## config.mk

```make
export PLATFORM = asap7
export DESIGN_NAME = polar_to_rect
export DESIGN_NICKNAME = d
export VERILOG_FILES = /design/src/rtl/polar_pkg.sv /design/src/rtl/polar_to_rect.sv
export SDC_FILE = /design/constraint.sdc
export NUM_CORES = 1
export LEC_CHECK = 0
export BUFFER_PORTS_ARGS = -buffer_cell BUFx2_ASAP7_75t_R
export CAP_MARGIN = 10
export CORE_ASPECT_RATIO = 0.9
export CORE_MARGIN = 0.5
export CORE_UTILIZATION = 28
export CORNER = BC
export DETAILED_ROUTE_END_ITERATION = 7
export SYNTH_ARGS = -nofsm -noshare
export SYNTH_HDL_FRONTEND = slang
export SYNTH_SLANG_ARGS = --single-unit
```

## constraint.sdc

```tcl
# times in ps, capacitances in fF
create_clock -name clk -period 880 [get_ports clk]
set_input_delay 176 -clock clk [delete_from_list [all_inputs] [get_ports clk]]
set_output_delay 176 -clock clk [all_outputs]
set_load 2 [all_outputs]
```

## src/rtl/polar_pkg.sv

```systemverilog
// rtl/polar_pkg.sv - shared types and constants for the polar-to-rectangular CORDIC rotator
package polar_pkg;

  localparam int PHASE_BITS   = 16;
  localparam int ATAN_ENTRIES = 16;

  typedef logic [PHASE_BITS-1:0] phase_t;

  // Prescale by 1/K so the CORDIC gain cancels: m' = (m * K_INV) >> K_INV_SHIFT
  localparam int K_INV       = 19898;
  localparam int K_INV_SHIFT = 15;

  // z carries extra fractional bits below the phase LSB so the table rounding
  // does not accumulate into a visible angle error at full-scale magnitudes.
  localparam int Z_FRAC_BITS = 8;
  localparam int Z_BITS      = PHASE_BITS + Z_FRAC_BITS + 1;

  // round(atan(2^-i) * 2^(PHASE_BITS+Z_FRAC_BITS) / 2pi); entry 0 is 8192 phase LSBs
  localparam int ATAN [0:ATAN_ENTRIES-1] = '{
    2097152, 1238021, 654136, 332050, 166669, 83416, 41718, 20860,
    10430,   5215,    2608,   1304,   652,    326,   163,   81
  };

  typedef enum logic [1:0] {IDLE, PRESCALE, ROTATE, DONE} state_t;

endpackage

```

## src/rtl/polar_to_rect.sv

```systemverilog
// rtl/polar_to_rect.sv - iterative CORDIC rotator converting (magnitude, phase) to signed I/Q
module polar_to_rect
  import polar_pkg::*;
#(
  parameter int MAG_BITS    = 17,
  parameter int ITERATIONS  = 16,
  parameter int GUARD_BITS  = 2,
  parameter int OUTPUT_BITS = MAG_BITS + 1,
  parameter int WORK_BITS   = OUTPUT_BITS + GUARD_BITS + 1
) (
  input  logic                   clk,
  input  logic                   rst,
  input  logic                   input_ready,
  input  logic [MAG_BITS-1:0]    magnitude,
  input  logic [PHASE_BITS-1:0]  phase,
  output logic                   busy,
  output logic                   output_ready,
  output logic [OUTPUT_BITS-1:0] output_1,
  output logic [OUTPUT_BITS-1:0] output_2
);

  localparam int PROD_BITS = MAG_BITS + K_INV_SHIFT;
  localparam int ITER_W    = $clog2(ITERATIONS);
  localparam logic [ITER_W-1:0] LAST_ITER = ITER_W'(ITERATIONS - 1);
  localparam logic signed [WORK_BITS-1:0] OUT_MAX = WORK_BITS'((1 << (OUTPUT_BITS - 1)) - 1);
  localparam logic signed [WORK_BITS-1:0] OUT_MIN = ~OUT_MAX;

  state_t                       state_q;
  logic [MAG_BITS-1:0]          mag_q;
  phase_t                       phase_q;
  logic signed [WORK_BITS-1:0]  x_q, y_q;
  logic signed [Z_BITS-1:0]     z_q;
  logic [ITER_W-1:0]            iter_q;
  logic                         busy_q, ready_q;
  logic [OUTPUT_BITS-1:0]       out1_q, out2_q;

  logic [PROD_BITS-1:0]         prod;
  logic signed [WORK_BITS-1:0]  m_g, x0;
  logic                         fold;
  phase_t                       z_ph;
  logic signed [Z_BITS-1:0]     z0;
  logic signed [WORK_BITS-1:0]  x_sh, y_sh, x_d, y_d;
  logic signed [Z_BITS-1:0]     atan_step, z_d;

  function automatic logic [OUTPUT_BITS-1:0] sat_out(input logic signed [WORK_BITS-1:0] v);
    logic signed [WORK_BITS-1:0] s;
    s = v >>> GUARD_BITS;
    if (s > OUT_MAX) return OUTPUT_BITS'(OUT_MAX);
    if (s < OUT_MIN) return OUTPUT_BITS'(OUT_MIN);
    return OUTPUT_BITS'(s);
  endfunction

  always_comb begin
    // Prescaled magnitude keeps GUARD_BITS fractional bits instead of dropping them
    prod = PROD_BITS'(mag_q) * PROD_BITS'(K_INV);
    m_g  = $signed(WORK_BITS'(prod >> (K_INV_SHIFT - GUARD_BITS)));
    fold = phase_q[PHASE_BITS-1] ^ phase_q[PHASE_BITS-2];
    x0   = fold ? -m_g : m_g;
    z_ph = {phase_q[PHASE_BITS-1] ^ fold, phase_q[PHASE_BITS-2:0]};
    z0   = Z_BITS'($signed({z_ph, {Z_FRAC_BITS{1'b0}}}));

    x_sh      = x_q >>> iter_q;
    y_sh      = y_q >>> iter_q;
    atan_step = Z_BITS'(ATAN[iter_q]);
    if (!z_q[Z_BITS-1]) begin
      x_d = x_q - y_sh;
      y_d = y_q + x_sh;
      z_d = z_q - atan_step;
    end else begin
      x_d = x_q + y_sh;
      y_d = y_q - x_sh;
      z_d = z_q + atan_step;
    end
  end

  always_ff @(posedge clk or negedge rst) begin
    if (!rst) begin
      state_q <= IDLE;
      mag_q   <= '0;
      phase_q <= '0;
      x_q     <= '0;
      y_q     <= '0;
      z_q     <= '0;
      iter_q  <= '0;
      busy_q  <= 1'b0;
      ready_q <= 1'b0;
      out1_q  <= '0;
      out2_q  <= '0;
    end else begin
      case (state_q)
        IDLE: begin
          if (input_ready) begin
            mag_q   <= magnitude;
            phase_q <= phase;
            busy_q  <= 1'b1;
            state_q <= PRESCALE;
          end
        end
        PRESCALE: begin
          x_q     <= x0;
          y_q     <= '0;
          z_q     <= z0;
          iter_q  <= '0;
          state_q <= ROTATE;
        end
        ROTATE: begin
          x_q    <= x_d;
          y_q    <= y_d;
          z_q    <= z_d;
          iter_q <= iter_q + 1'b1;
          // Results are registered on the last micro-rotation so they are valid during DONE
          if (iter_q == LAST_ITER) begin
            out1_q  <= sat_out(x_d);
            out2_q  <= sat_out(y_d);
            ready_q <= 1'b1;
            state_q <= DONE;
          end
        end
        DONE: begin
          ready_q <= 1'b0;
          busy_q  <= 1'b0;
          state_q <= IDLE;
        end
        default: state_q <= IDLE;
      endcase
    end
  end

  assign busy         = busy_q;
  assign output_ready = ready_q;
  assign output_1     = out1_q;
  assign output_2     = out2_q;

endmodule

```

# --- Word-level counts from Yosys, hierarchy flattened ---
# Memory sizes are Yosys's and may differ from the RTL's.
# Cells that the tools add are included.
totals:
  regBits: 144
  rom_bits: 512
  input_bits: 36
  output_inout_bits: 38
  n_memories: 1
memory_table:
  columns: ["name", "depth", "word_bits", "read_ports", "rd_ports_with_merged_regs", "write_ports", "line", "text"]
  rows:
  - ["(name not given)", 16, 32, 1, 0, 0, "polar_to_rect.sv:64", "atan_step = Z_BITS'(ATAN[iter_q]);"]
op_classes:
  add_sub_neg: 8
  mul: 1
  magnitude_cmp: 5
  eq_ne: 6
  shift: 2
  n_mux: 39
  bitwise: 3
  reduce_logical: 9
op_table:
  columns: ["operator", "count"]
  rows:
  - ["2-to-1 mux 18 bit", 8]
  - ["one-hot mux 21 bit (2 select lines)", 2]
  - ["2-to-1 mux 25 bit", 3]
  - ["2-to-1 mux 21 bit", 3]
  - ["one-hot mux 25 bit (2 select lines)", 1]
  - ["adder 21 bit", 2]
  - [">>> shifter 21 x 4 -> 21 bit", 2]
  - ["subtractor 21 bit", 2]
  - ["greater-than comparator 19 x 18 -> 1 bit, second input constant", 2]
  - ["less-than comparator 19 x 18 -> 1 bit, second input constant", 2]
  - ["multiplier 17 x 14 -> 31 bit, second input constant", 1]
  - ["adder 25 bit", 1]
  - ["subtractor 25 bit", 1]
  - ["negation 19 -> 21 bit", 1]
  - ["2-to-1 mux 1 bit", 16]
  - ["AND reduction 2 bit", 5]
  - ["one-hot mux 2 bit (4 select lines)", 1]
  - ["one-hot mux 4 bit (2 select lines)", 1]
  - ["nonzero test 2 bit", 3]
  - ["greater-or-equal comparator 5 bit, second input constant", 1]
  - ["NOT 4 -> 5 bit", 1]
  - ["adder 4 x 1 -> 4 bit, second input constant", 1]
  - ["== test 2 bit, second input constant", 2]
  - ["== test 4 bit, second input constant", 1]
  - ["6 further kinds", 10]

# --- Depth between registers and ports, before layout ---
# Gate-level depths: netlist of run 1.
depth:
  depth_word: 12
  ltp_mapped: 41

# --- Worst setup path before layout of run 1 ---
# No wires, ideal clock.
synth_path:
  path_kind: "flip-flop to flip-flop"
  from: "register iter_q[0]"
  to: "register z_q[22]"
  t_arrival_ps: 806.8
  setup_slack_ps: 58.5
  stages_incl_launch_ff: 40
  n_path_buf: 7
  period_less_slack_ps: 821.5
  path_cell_list: "DFFASRHQNx1 BUFx2 BUFx2 BUFx2 BUFx2 BUFx2 BUFx2 BUFx2 AO21x1 AO21x1 OA211x2 FAx1 INVx1 FAx1 INVx1 FAx1 INVx1 AO21x1 (+4 left out) FAx1 MAJx2 MAJx2 INVx1 FAx1 MAJx2 MAJx2 MAJx2 OA22x2 AO221x1 MAJx2 MAJx2 MAJx2 AND3x1 AO21x1 AND2x2 XNOR2x2 AO21x1"
synth_between:
  elab_chain_len: 7
synth_rtl:
  columns: ["element", "line", "text"]
  rows:
  - ["start: declaration", "polar_to_rect.sv:33", "logic [ITER_W-1:0] iter_q;"]
  - ["start signal: assignment", "polar_to_rect.sv:110", "iter_q <= iter_q + 1'b1;"]
  - ["NOT 4 -> 5 bit (not written as such) (*)", "polar_to_rect.sv:64", null]
  - ["memory read (16 x 32 bit) or greater-or-equal comparator 5 bit (tied branches)", null, null]
  - ["2-to-1 mux 25 bit (not written as such) (*) (2 in a row)", "polar_to_rect.sv:64", null]
  - ["subtractor 25 bit or adder 25 bit (tied branches)", "polar_to_rect.sv:68, polar_to_rect.sv:72", null]
  - ["2-to-1 mux 25 bit (*)", "polar_to_rect.sv:65", "if (!z_q[Z_BITS-1]) begin"]
  - ["one-hot mux 25 bit (2 select lines) (*)", "polar_to_rect.sv:90", "case (state_q)"]
  - ["end signal: assignment", "polar_to_rect.sv:102", "z_q <= z0;"]
  - ["end signal: assignment", "polar_to_rect.sv:109", "z_q <= z_d;"]
  - ["end: declaration", "polar_to_rect.sv:32", "logic signed [Z_BITS-1:0] z_q;"]
# Mark *: on every way between the ends. The rest lies on a longest branch, timed or not.
# A chain may end at the register's enable or synchronous reset.

# --- Worst setup path in the final report of run 1 ---
# Same ends and word-level chain as after synthesis.

==> results.md, run 1 <==
* Max FO, Critical Path at 93
* R2R Path End: z_q[22]$_DFFE_PN0P_
* Final net count at about 2,800
* Tightest Pin Transition at slightly below 300 ps
* Final hold violation count at 0
* Main combinational cell family by area after synthesis: compound AO/OA/AOI/OAI gates
* Global Route M2 Usage at about a fifth
* CTS tree: built
* Ys Warns at 1
* Vias in the first global route at between 15,000 and 20,000
* Inst Count DP at 2,892
* Post-synthesis xor/xnor area fraction at between 10% and 20%
* Layout Cells excl Fill at between 2,000 and 3,000
* Req. time, crit path at approximately 930 ps
* Num CTS Buffers at 17
* Die area at ~1200 um^2
* M3 usage in global routing at 13.1%
* Main synth FF type: DFFASRHQNx1
* Ys async rst share at 100%
* Register area share after synthesis at about 18%
* Die Wd at roughly 36 um
* Hpwl dp at around 5400 um
* Maximum buffer depth of the clock tree at 2
* Synthesized area per cell at 0.122 um^2
* Critical path's largest stage delay at 45 ps
* Max-slew violations at 0
* Cts-stage hold buffer count at 0
* Reg area at between 50 and 60 um^2
* Drt via density at between 7 and 8
* CTS resizes at 0
* GP Congestion at approximately 0.58
* Grt M4 use at under 10%
* Synthesized area at between 300 and 400 um^2
* H-tree depth at 4
* Worst Path Buf+Inv at 5
* Number of remaining DRC errors at 0
* Layout cell share with drive strength beyond 1 at about 38%
* First-pass GRT wire length at approximately 11,000 um
* PortBufs at between 70 and 80
* WHS at just under 40 ps
* Min Tclk post-route at 767 ps
* Reg-to-reg setup timing slack at roughly 110 ps
* Clock root cell: BUFx8
* Outcome: completed
* Placed Area at 318 um^2
* TritonRoute pass-1 iters at 4
* CP arrival at 818 ps
* Total wire length at just over 7000 um
* Simple-Gate Fraction of Synth Area at roughly 23%
* Largest net degree at the start of global routing at 100
* M3 routed WL at 3220 um
* GRT Residual Overflow at 0
* Area growth from synthesis to layout at 5.21%
* CTS clk-pin slew, worst paths at 12 ps
* Highest clock rate at 1300 MHz
* Max-cap violation count at 0
* Crit path from: iter_q[0]$_DFFE_PN0P_
* Design area at around 330 um^2
* CP max stage cell: DFFASRHQNx1
* Initial DRC count at just over 700
* Synth Instances at between 2,000 and 3,000
* Area share of fa/ha/maj cells after synthesis at under 10%
* Post-CTS Setup Bufs at 0
* Multi-input logic area at about 230 um^2
* WL/cell at between 2 and 2.5 um
* Tcrit/Tclk final at about 87%
* Startpoint types: register
* GR peak layer: M2
* Clock latency on the worst-skew pair at approximately 70 ps
* CP Class: reg -> reg
* # fillers at around 5,000
* CP endpoint: z_q[22]$_DFFE_PN0P_
* Clock sink count at between 100 and 150
* Endpoints failing setup at 0
* Post-synthesis compound-gate area fraction at between 20 and 30%
* Total Routing Usage GR at 7.21%
* Most frequent CP cell: MAJx2
* Io pins at between 70 and 80
* Starting density of the core at 28.2%
* HP Class: reg -> reg
* M2 WL at around 3200 um
* CP endpoint kind: register
* Unrepaired setup endpoints after global routing: no
* Diode count at 0
* M4 WL at approximately 620 um
* Total number of vias at 22,800
* Number of routed nets with antenna violations at 0
* Critical path's top delay family: adder cells
* Fin Setup TNS at 0 ps
* Worst slew margin at slightly below 7%
* Core area at between 1000 and 1500 um^2
* Yosys cell types at 52
* Cells on worst reg2reg path at 33
* Site row count at approximately 120
* Crit Reg-Reg Startpoint: iter_q[0]$_DFFE_PN0P_
* Layout Skew at around 12 ps
* Post-synthesis sequential element count at 144
* Stages on the worst setup path at 33
* Chip height at 32.5 um
placed cells by master, fill, tap and decap left out, types with 72 or more instances in the layout:
| master | netlist | layout |
|---|---|---|
| XNOR2x2 | 183 | 183 |
| NAND2x1 | 225 | 225 |
| INVx1 | 260 | 260 |
| OA21x2 | 143 | 143 |
| TIEHIx1 | 1 | 144 |
| AND2x2 | 129 | 129 |
| NOR2x1 | 138 | 138 |
| BUFx2 | 156 | 72 |
| DFFASRHQNx1 | 144 | 144 |
| XOR2x2 | 84 | 84 |
| AO21x1 | 205 | 205 |
| FAx1 | 94 | 94 |
| OR3x1 | 94 | 94 |
| OA211x2 | 137 | 137 |
metal layers:
| layer | share of wire, % | vias to the layer above |
|---|---|---|
| M1 | - | 8485 |
| M2 | 45 | 13100 |
| M3 | 45 | 1121 |
| M4 | 8.7 | 69 |
| M5 | 1.2 | 0 |
| M6 | 0 | 0 |
| M7 | 0 | - |
sequential cells by signal, indices dropped and copies added (netlist names):
name          count
output_ready      1
output_2         18
z_q              25
phase_q          16
y_q              21
mag_q            17
busy              1
x_q              21
iter_q            4
output_1         18
state_q           2
how the worst min path moves through the flow:
stage | startpoint | cells after the start | to | slack, ps
after floorplan | z_q[6]$_DFFE_PN0P_ | 1 | z_q[6]$_DFFE_PN0P_ | 38
after global placement | z_q[6]$_DFFE_PN0P_ | 1 | z_q[6]$_DFFE_PN0P_ | 39
after detailed placement | z_q[6]$_DFFE_PN0P_ | 1 | z_q[6]$_DFFE_PN0P_ | 39
after CTS | z_q[6]$_DFFE_PN0P_ | 1 | z_q[6]$_DFFE_PN0P_ | 39
after global routing | z_q[6]$_DFFE_PN0P_ | 1 | z_q[6]$_DFFE_PN0P_ | 41
final | z_q[6]$_DFFE_PN0P_ | 1 | z_q[6]$_DFFE_PN0P_ | 39
Yosys cell counts, types with 63 or more instances:
cell / n / area share (%)
INVx1: 260 / 3.7
NAND2x1: 225 / 6.4
AO21x1: 205 / 5.8
XNOR2x2: 183 / 9.5
BUFx2: 156 / 3.7
DFFASRHQNx1: 144 / 18
OA21x2: 143 / 4.7
NOR2x1: 138 / 3.9
OA211x2: 137 / 5.2
AND2x2: 129 / 3.6
FAx1: 94 / 6.2
OR3x1: 94 / 2.7
XOR2x2: 84 / 4.4
AND3x1: 64 / 1.8
OR2x2: 63 / 1.8
per-stage QoR:
stage                     setup WS [ps]  utilization [%]
after floorplan                    58.5                -
after global placement              134             29.0
after detailed placement            126             29.0
after CTS                           107             29.7
after global routing               93.9             29.7
final                               113             29.7
layout make-up:
type | instances | share of cell area [%]
tap | 291 | 2.61
tie | 144 | 1.93
sequential | 144 | 16.8
inverter | 261 | 3.51
multi-input combinational | 1955 | 70.4
clock inverter | 14 | 0.699
timing repair buffer | 97 | 2.39
clock buffer | 18 | 1.68
logic make-up (layout without fill, tap and decap cells):
| kind of cell | count (synthesis) | in the layout |
|---|---|---|
| AND/OR/NAND/NOR | 785 | 785 |
| buffers and inverters | 438 | 390 |
| AO/OA/AOI/OAI | 746 | 746 |
| other | 1 | 144 |
| XOR/XNOR | 273 | 273 |
| adder cells (fa/ha/maj) | 151 | 151 |
| flip-flops | 144 | 144 |
Power of run 1 is left out: the tool's default activity adds up to more than one toggle a clock period on the data nets, which glitch-free logic cannot reach.
==> run 2, diff against run 1 <==
Settings changed: CORE_MARGIN 0.5 to default.
==> run 2 against run 1 <==
Critical path depth fell by 12. Final cell count hardly changed. Global-route usage is 0.30 points lower. First-iteration DRC count is 14% lower.
==> results.md, run 2 (synthesis results as in run 1) <==
* Highest clock rate at 1310 MHz (+0.76%)
* Min Tclk post-route at 762 ps (-5.77 ps)
* Tcrit/Tclk final at 86.6% (-0.66 points)
* Design area at 326 um^2 (about the same)
* Fin Setup TNS at 0 ps (unchanged)
* Unrepaired setup endpoints after global routing: no
* Cells on worst reg2reg path at 21 (-36%)
* WHS Path Cells at 1 (unchanged)
* Critical path's largest stage delay at 93 ps (+48 ps)
* WL/cell at 2.45 um (+1.0%)
* CP Class: reg -> reg
* Layout Skew at 8.47 ps (-3.66 ps)
* Most frequent cells in the layout: INVx1 (260), NAND2x1 (225), AO21x1 (205), XNOR2x2 (183)
* Endpoints failing setup at 0 (unchanged)
* Crit Reg-Reg Startpoint: mag_q[7]$_DFFE_PN0P_
* Max-cap violation count at 0 (unchanged)
* Starting density of the core at 28.2% (unchanged)
* CTS resizes at 0 (unchanged)
* HP Class: reg -> reg
* Critical path's top delay family: simple AND/OR/NAND/NOR gates
* Drt via density at 7.80 (about the same)
* H-tree depth at 4 (unchanged)
* Die area at 1240 um^2 (+5.9%)
* Largest net degree at the start of global routing at 101 (+1.0%)
* Number of remaining DRC errors at 0 (unchanged)
* Placed Area at 318 um^2 (about the same)
* Hold worst-path end: z_q[6]$_DFFE_PN0P_
* Commonest non-fill, non-tap cell in the layout: INVx1
* Die Wd at 37.0 um (+2.8%)
* Total number of vias at 22,800 (-0.14%)
* Startpoint types: register
* Grt M4 use at 1.75% (-0.15 points)
* DP Worst Slack at 128 ps (+2.29 ps)
* GP Congestion at 0.586 (+1.6%)
* Number of flip-flops in the largest register at 25 (unchanged)
* Diode count at 0 (unchanged)
* Hpwl dp at 5410 um (+0.73%)
* Core area at 1100 um^2 (unchanged)
* Max-slew violations at 0 (unchanged)
* CP endpoint kind: register
* Vias in the first global route at 19,600 (-1.1%)
* GRT Residual Overflow at 0 (unchanged)
* Clock sink count at 144 (unchanged)
* Largest registers: z_q (25), x_q (21), y_q (21)
* Global Route M2 Usage at 18.6% (-0.62 points)
* Final net count at 2,748 (-0.073%)
* Most frequent CP cell: FAx1
* PortBufs at 73 (unchanged)
* First-pass GRT wire length at 10,900 um (+0.59%)
* Final hold violation count at 0 (unchanged)
* TritonRoute pass-1 iters at 4 (unchanged)
* Worst Path Buf+Inv at 2 (-3)
* R2R Path End: x_q[20]$_DFFE_PN0P_
* Max FO, Critical Path at 15 (-84%)
* M3 usage in global routing at 12.4% (-0.68 points)
* Site row count at 116 (unchanged)
* Cts-stage hold buffer count at 0 (unchanged)
* CP max stage cell: DFFASRHQNx1
* Reg with most FFs: z_q
* GR peak layer: M2
* Reg-to-reg setup timing slack at 118 ps (+6 ps)
* Cell Chain, Critical Path: FAx1 -> NAND2x1 -> FAx1 -> FAx1 -> INVx1 -> FAx1 -> INVx1 -> FAx1 -> NAND2x1 -> AND3x1 -> NOR2x1 -> OAI22x1 -> AO31x2 -> XNOR2x2 -> AND5x1 -> AND5x1 -> AND5x1 -> AND2x2 -> AND3x1 -> NOR2x1 -> AO222x2
* Post-CTS Setup Bufs at 0 (unchanged)
* Layout cell share with drive strength beyond 1 at 37.6% (-0.047 points)
* Worst hold start: z_q[6]$_DFFE_PN0P_
* Maximum buffer depth of the clock tree at 2 (unchanged)
* Worst slew margin at 10.5% (+3.7 points)
* Initial DRC count at 612 (-14%)
* # fillers at 5,038 (-0.22%)
* Clock latency on the worst-skew pair at 67 ps (-4 ps)
* Clock root cell: BUFx8
* Total Routing Usage GR at 6.91% (-0.30 points)
* Final worst setup slack at 118 ps (+5.77 ps)
* Area growth from synthesis to layout at 5.22% (about the same)
* Number of routed nets with antenna violations at 0 (unchanged)
* Total wire length at 7160 um (+0.96%)
* CTS tree: built
* CP arrival at 818 ps (about the same)
* Outcome: completed
* Io pins at 74 (unchanged)
* Num CTS Buffers at 17 (unchanged)
* Chip height at 33.5 um (+3.1%)
* Req. time, crit path at 937 ps (+6 ps)
* Tightest Pin Transition at 286 ps (-12.0 ps)
* CTS clk-pin slew, worst paths at 11 ps (-2 ps)
-- run 2: cell count changes in the layout (fill, tap and decap cells not counted), sizes merged --
| cell | delta |
|---|---|
| BUF | -1 |
| CKINVDC | +1 |
| INV | -2 |
-- run 2: worst reg2reg max path, stage by stage (launching register included) --
cell	delay, ps
DFFASRHQNx1	93
FAx1	85
NAND2x1	27
FAx1	47
FAx1	36
INVx1	16
FAx1	32
INVx1	13
FAx1	63
NAND2x1	29
AND3x1	27
NOR2x1	15
OAI22x1	25
AO31x2	24
XNOR2x2	25
AND5x1	38
AND5x1	39
AND5x1	35
AND2x2	19
AND3x1	24
NOR2x1	11
AO222x2	31
-- run 2: area by class of cell --
type,instances,area (um^2),share of cell area [%]
inverter,261,11.4,3.51
clock inverter,13,2.42,0.743
tie,144,6.30,1.93
sequential,144,54.6,16.8
clock buffer,19,5.61,1.72
timing repair buffer,95,7.55,2.32
tap,291,8.49,2.61
multi-input combinational,1955,229,70.4
-- run 2: worst max path at each step --
| stage | start | end | slack, ps | depth (start not counted) |
|---|---|---|---|---|
| after floorplan | iter_q[0]$_DFFE_PN0P_ | z_q[22]$_DFFE_PN0P_ | 58 | 39 |
| after global placement | mag_q[11]$_DFFE_PN0P_ | x_q[20]$_DFFE_PN0P_ | 135 | 24 |
| after detailed placement | mag_q[7]$_DFFE_PN0P_ | x_q[20]$_DFFE_PN0P_ | 128 | 21 |
| after CTS | mag_q[11]$_DFFE_PN0P_ | x_q[20]$_DFFE_PN0P_ | 120 | 24 |
| after global routing | mag_q[11]$_DFFE_PN0P_ | x_q[20]$_DFFE_PN0P_ | 90 | 24 |
| final | mag_q[7]$_DFFE_PN0P_ | x_q[20]$_DFFE_PN0P_ | 118 | 21 |
-- run 2: stage by stage --
step                std cells  utilization, %  hold WS, ps
floorplan                2681               -         37.6
global placement         2890            29.0         38.6
detailed placement       2890            29.0         38.9
CTS                      2922            29.7         39.0
global route             2922            29.7         40.1
finish                   2922            29.7         38.9
-- run 2: metal layers --
metal	up-vias	wire length (um)
M1	8486	-
M7	-	0
M4	64	638
M3	1146	3230
M5	0	108
M6	0	0
M2	13100	3190
Power of run 2 is left out for the same reason.
==> run 3, diff against run 2 <==
Settings changed: BUFFER_PORTS_ARGS -buffer_cell BUFx2_ASAP7_75t_R to -buffer_cell BUFx4_ASAP7_75t_R, CTS_CLUSTER_SIZE from default to 30, SLEW_MARGIN from default to 10.
==> run 3 against run 2 <==
Register-to-register slack improved by 3 ps. Flip-flop and latch count unchanged. Final cell count about the same. Critical path depth increased by 3. Maximum frequency grew 0.35%. Via count down 0.49%. Final area increased by 0.66%. Wire length is 0.47% lower. Die area unchanged. Core utilization increased by 0.20 points. Non-clock buffer count fell by 2. Worst hold slack better by 1.0 ps.
==> results.md, run 3 (synthesis results as in run 1) <==
* Outcome: completed
* Hold worst-path end: z_q[6]$_DFFE_PN0P_
* Clock sink count at 144 (unchanged)
* Max-cap violation count at 0 (unchanged)
* CTS clk-pin slew, worst paths at 12 ps (about the same)
* Area growth from synthesis to layout at 5.92%
* Max FO, Critical Path at 13 (-2)
* Chip height at 33.5 um (unchanged)
* Most frequent CP cell: FAx1
* Clock latency on the worst-skew pair at 67 ps (about the same)
* # fillers at 5,090 (+1.0%)
* Reg-to-reg setup timing slack at 121 ps (+3 ps)
* Drt via density at 7.76 (-0.42%)
* Core area at 1100 um^2 (unchanged)
* Largest net degree at the start of global routing at 100 (-0.99%)
* Min Tclk post-route at 759 ps (-2.68 ps)
* Multi-input logic area at 229 um^2 (unchanged)
* Req. time, crit path at 936 ps (about the same)
* Num CTS Buffers at 17 (unchanged)
* Die area at 1240 um^2 (unchanged)
* Critical path's largest stage delay at 92 ps (about the same)
* Number of remaining DRC errors at 0 (unchanged)
* Starting density of the core at 28.2% (unchanged)
* Post-CTS Setup Bufs at 0 (unchanged)
* Crit Reg-Reg Startpoint: mag_q[11]$_DFFE_PN0P_
* Diode count at 0 (unchanged)
* Initial DRC count at 741 (+21%)
* Worst hold start: z_q[6]$_DFFE_PN0P_
* CTS resizes at 0 (unchanged)
* GP Congestion at 0.586 (about the same)
* Tightest Pin Transition at 288 ps (+1.47 ps)
* M4 WL at 614 um (-3.8%)
* Reg area at 54.6 um^2 (unchanged)
* WL/cell at 2.44 um (-0.41%)
* CP max stage cell: FAx1
* GRT Residual Overflow at 0 (unchanged)
* Total Routing Usage GR at 6.96% (+0.050 points)
* Io pins at 74 (unchanged)
* Number of flip-flops in the largest register at 25 (unchanged)
* Worst slew margin at 10.0% (-0.46 points)
* CP Class: reg -> reg
* Layout Skew at 7.90 ps (-0.570 ps)
* Vias in the first global route at 19,900 (+1.7%)
* Max-slew violations at 0 (unchanged)
* WHS Path Cells at 1 (unchanged)
* M3 routed WL at 3260 um (+0.99%)
* Final hold violation count at 0 (unchanged)
* TritonRoute pass-1 iters at 4 (unchanged)
* Cts-stage hold buffer count at 0 (unchanged)
* R2R Path End: x_q[20]$_DFFE_PN0P_
* Final net count at 2,746 (-0.073%)
* Total number of vias at 22,700 (-0.49%)
* Die Wd at 37.0 um (unchanged)
* Clock root cell: BUFx8
* Layout cell share with drive strength beyond 1 at 37.6% (-0.047 points)
* M2 WL at 3190 um (-0.19%)
* CP endpoint kind: register
* HP Class: reg -> reg
* Maximum buffer depth of the clock tree at 2 (unchanged)
* Cells on worst reg2reg path at 24 (+14%)
* Number of routed nets with antenna violations at 0 (unchanged)
* Site row count at 116 (unchanged)
* Critical path's top delay family: adder cells
* Fin Setup TNS at 0 ps (unchanged)
* Hpwl dp at 5400 um (-0.26%)
* Unrepaired setup endpoints after global routing: no
* Largest registers: z_q (25), x_q (21), y_q (21)
* Total wire length at 7130 um (-0.47%)
* Tcrit/Tclk final at 86.2% (-0.30 points)
* PortBufs at 73 (unchanged)
* Cell Chain, Critical Path: FAx1 -> XOR2x2 -> FAx1 -> INVx1 -> FAx1 -> INVx1 -> FAx1 -> INVx1 -> FAx1 -> OR2x2 -> MAJx2 -> OAI21x1 -> AND2x2 -> INVx1 -> NAND2x1 -> AO21x1 -> XNOR2x2 -> AND5x1 -> AND5x1 -> AND5x1 -> AND2x2 -> AND3x1 -> NOR2x1 -> AO222x2
* H-tree depth at 4 (unchanged)
* Endpoints failing setup at 0 (unchanged)
* Most frequent cells in the layout: INVx1 (260), NAND2x1 (225), AO21x1 (205), XNOR2x2 (183)
* Highest clock rate at 1320 MHz (+0.35%)
* CP arrival at 815 ps (-3 ps)
* Reg with most FFs: z_q
* Startpoint types: register
* Worst Path Buf+Inv at 4 (+2)
* Commonest non-fill, non-tap cell in the layout: INVx1
* First-pass GRT wire length at 11,100 um (+1.0%)
* CTS tree: built
## run 3: cell types whose count changed in the layout (fill, tap and decap cells not counted), sizes merged
cell     previous run  this run
BUF               114       112
CKINVDC             5         6
INV               269       268
## run 3: area by class of cell
cell class | instances | share of cell area [%]
sequential | 144 | 16.7
tie | 144 | 1.92
multi-input combinational | 1955 | 69.9
inverter | 261 | 3.49
timing repair buffer | 93 | 2.90
tap | 291 | 2.59
clock inverter | 13 | 0.805
clock buffer | 19 | 1.71
## run 3: stage by stage
| stage | hold slack, ps | setup WS, ps | utilization, % | cells | area [um^2] |
|---|---|---|---|---|---|
| floorplan | 37.6 | 58.5 | - | 2681 | 316 |
| global placement | 39.1 | 130 | 29.2 | 2888 | 320 |
| detailed placement | 39.2 | 129 | 29.2 | 2888 | 320 |
| CTS | 40.0 | 121 | 29.9 | 2920 | 328 |
| global route | 41.5 | 91.8 | 29.9 | 2920 | 328 |
| finish | 39.9 | 121 | 29.9 | 2920 | 328 |
## run 3: worst max path at each step
| stage | from | to | depth (start not counted) |
|---|---|---|---|
| 3_3_place_gp | mag_q[11]$_DFFE_PN0P_ | x_q[20]$_DFFE_PN0P_ | 24 |
| 4_1_cts | mag_q[11]$_DFFE_PN0P_ | x_q[20]$_DFFE_PN0P_ | 24 |
| 2_1_floorplan | iter_q[0]$_DFFE_PN0P_ | z_q[22]$_DFFE_PN0P_ | 39 |
| 6_report | mag_q[11]$_DFFE_PN0P_ | x_q[20]$_DFFE_PN0P_ | 24 |
| 3_5_place_dp | mag_q[11]$_DFFE_PN0P_ | x_q[20]$_DFFE_PN0P_ | 24 |
| 5_1_grt | mag_q[11]$_DFFE_PN0P_ | x_q[20]$_DFFE_PN0P_ | 24 |
## run 3: per-layer routing
metal | global-route usage (%) | part of all wire [%]
M2 | 18.9 | 45
M3 | 12.7 | 46
M4 | 1.65 | 8.6
M5 | 0.873 | 1.0
M6 | 0 | 0
M7 | 0 | 0
Power of run 3 is left out for the same reason.
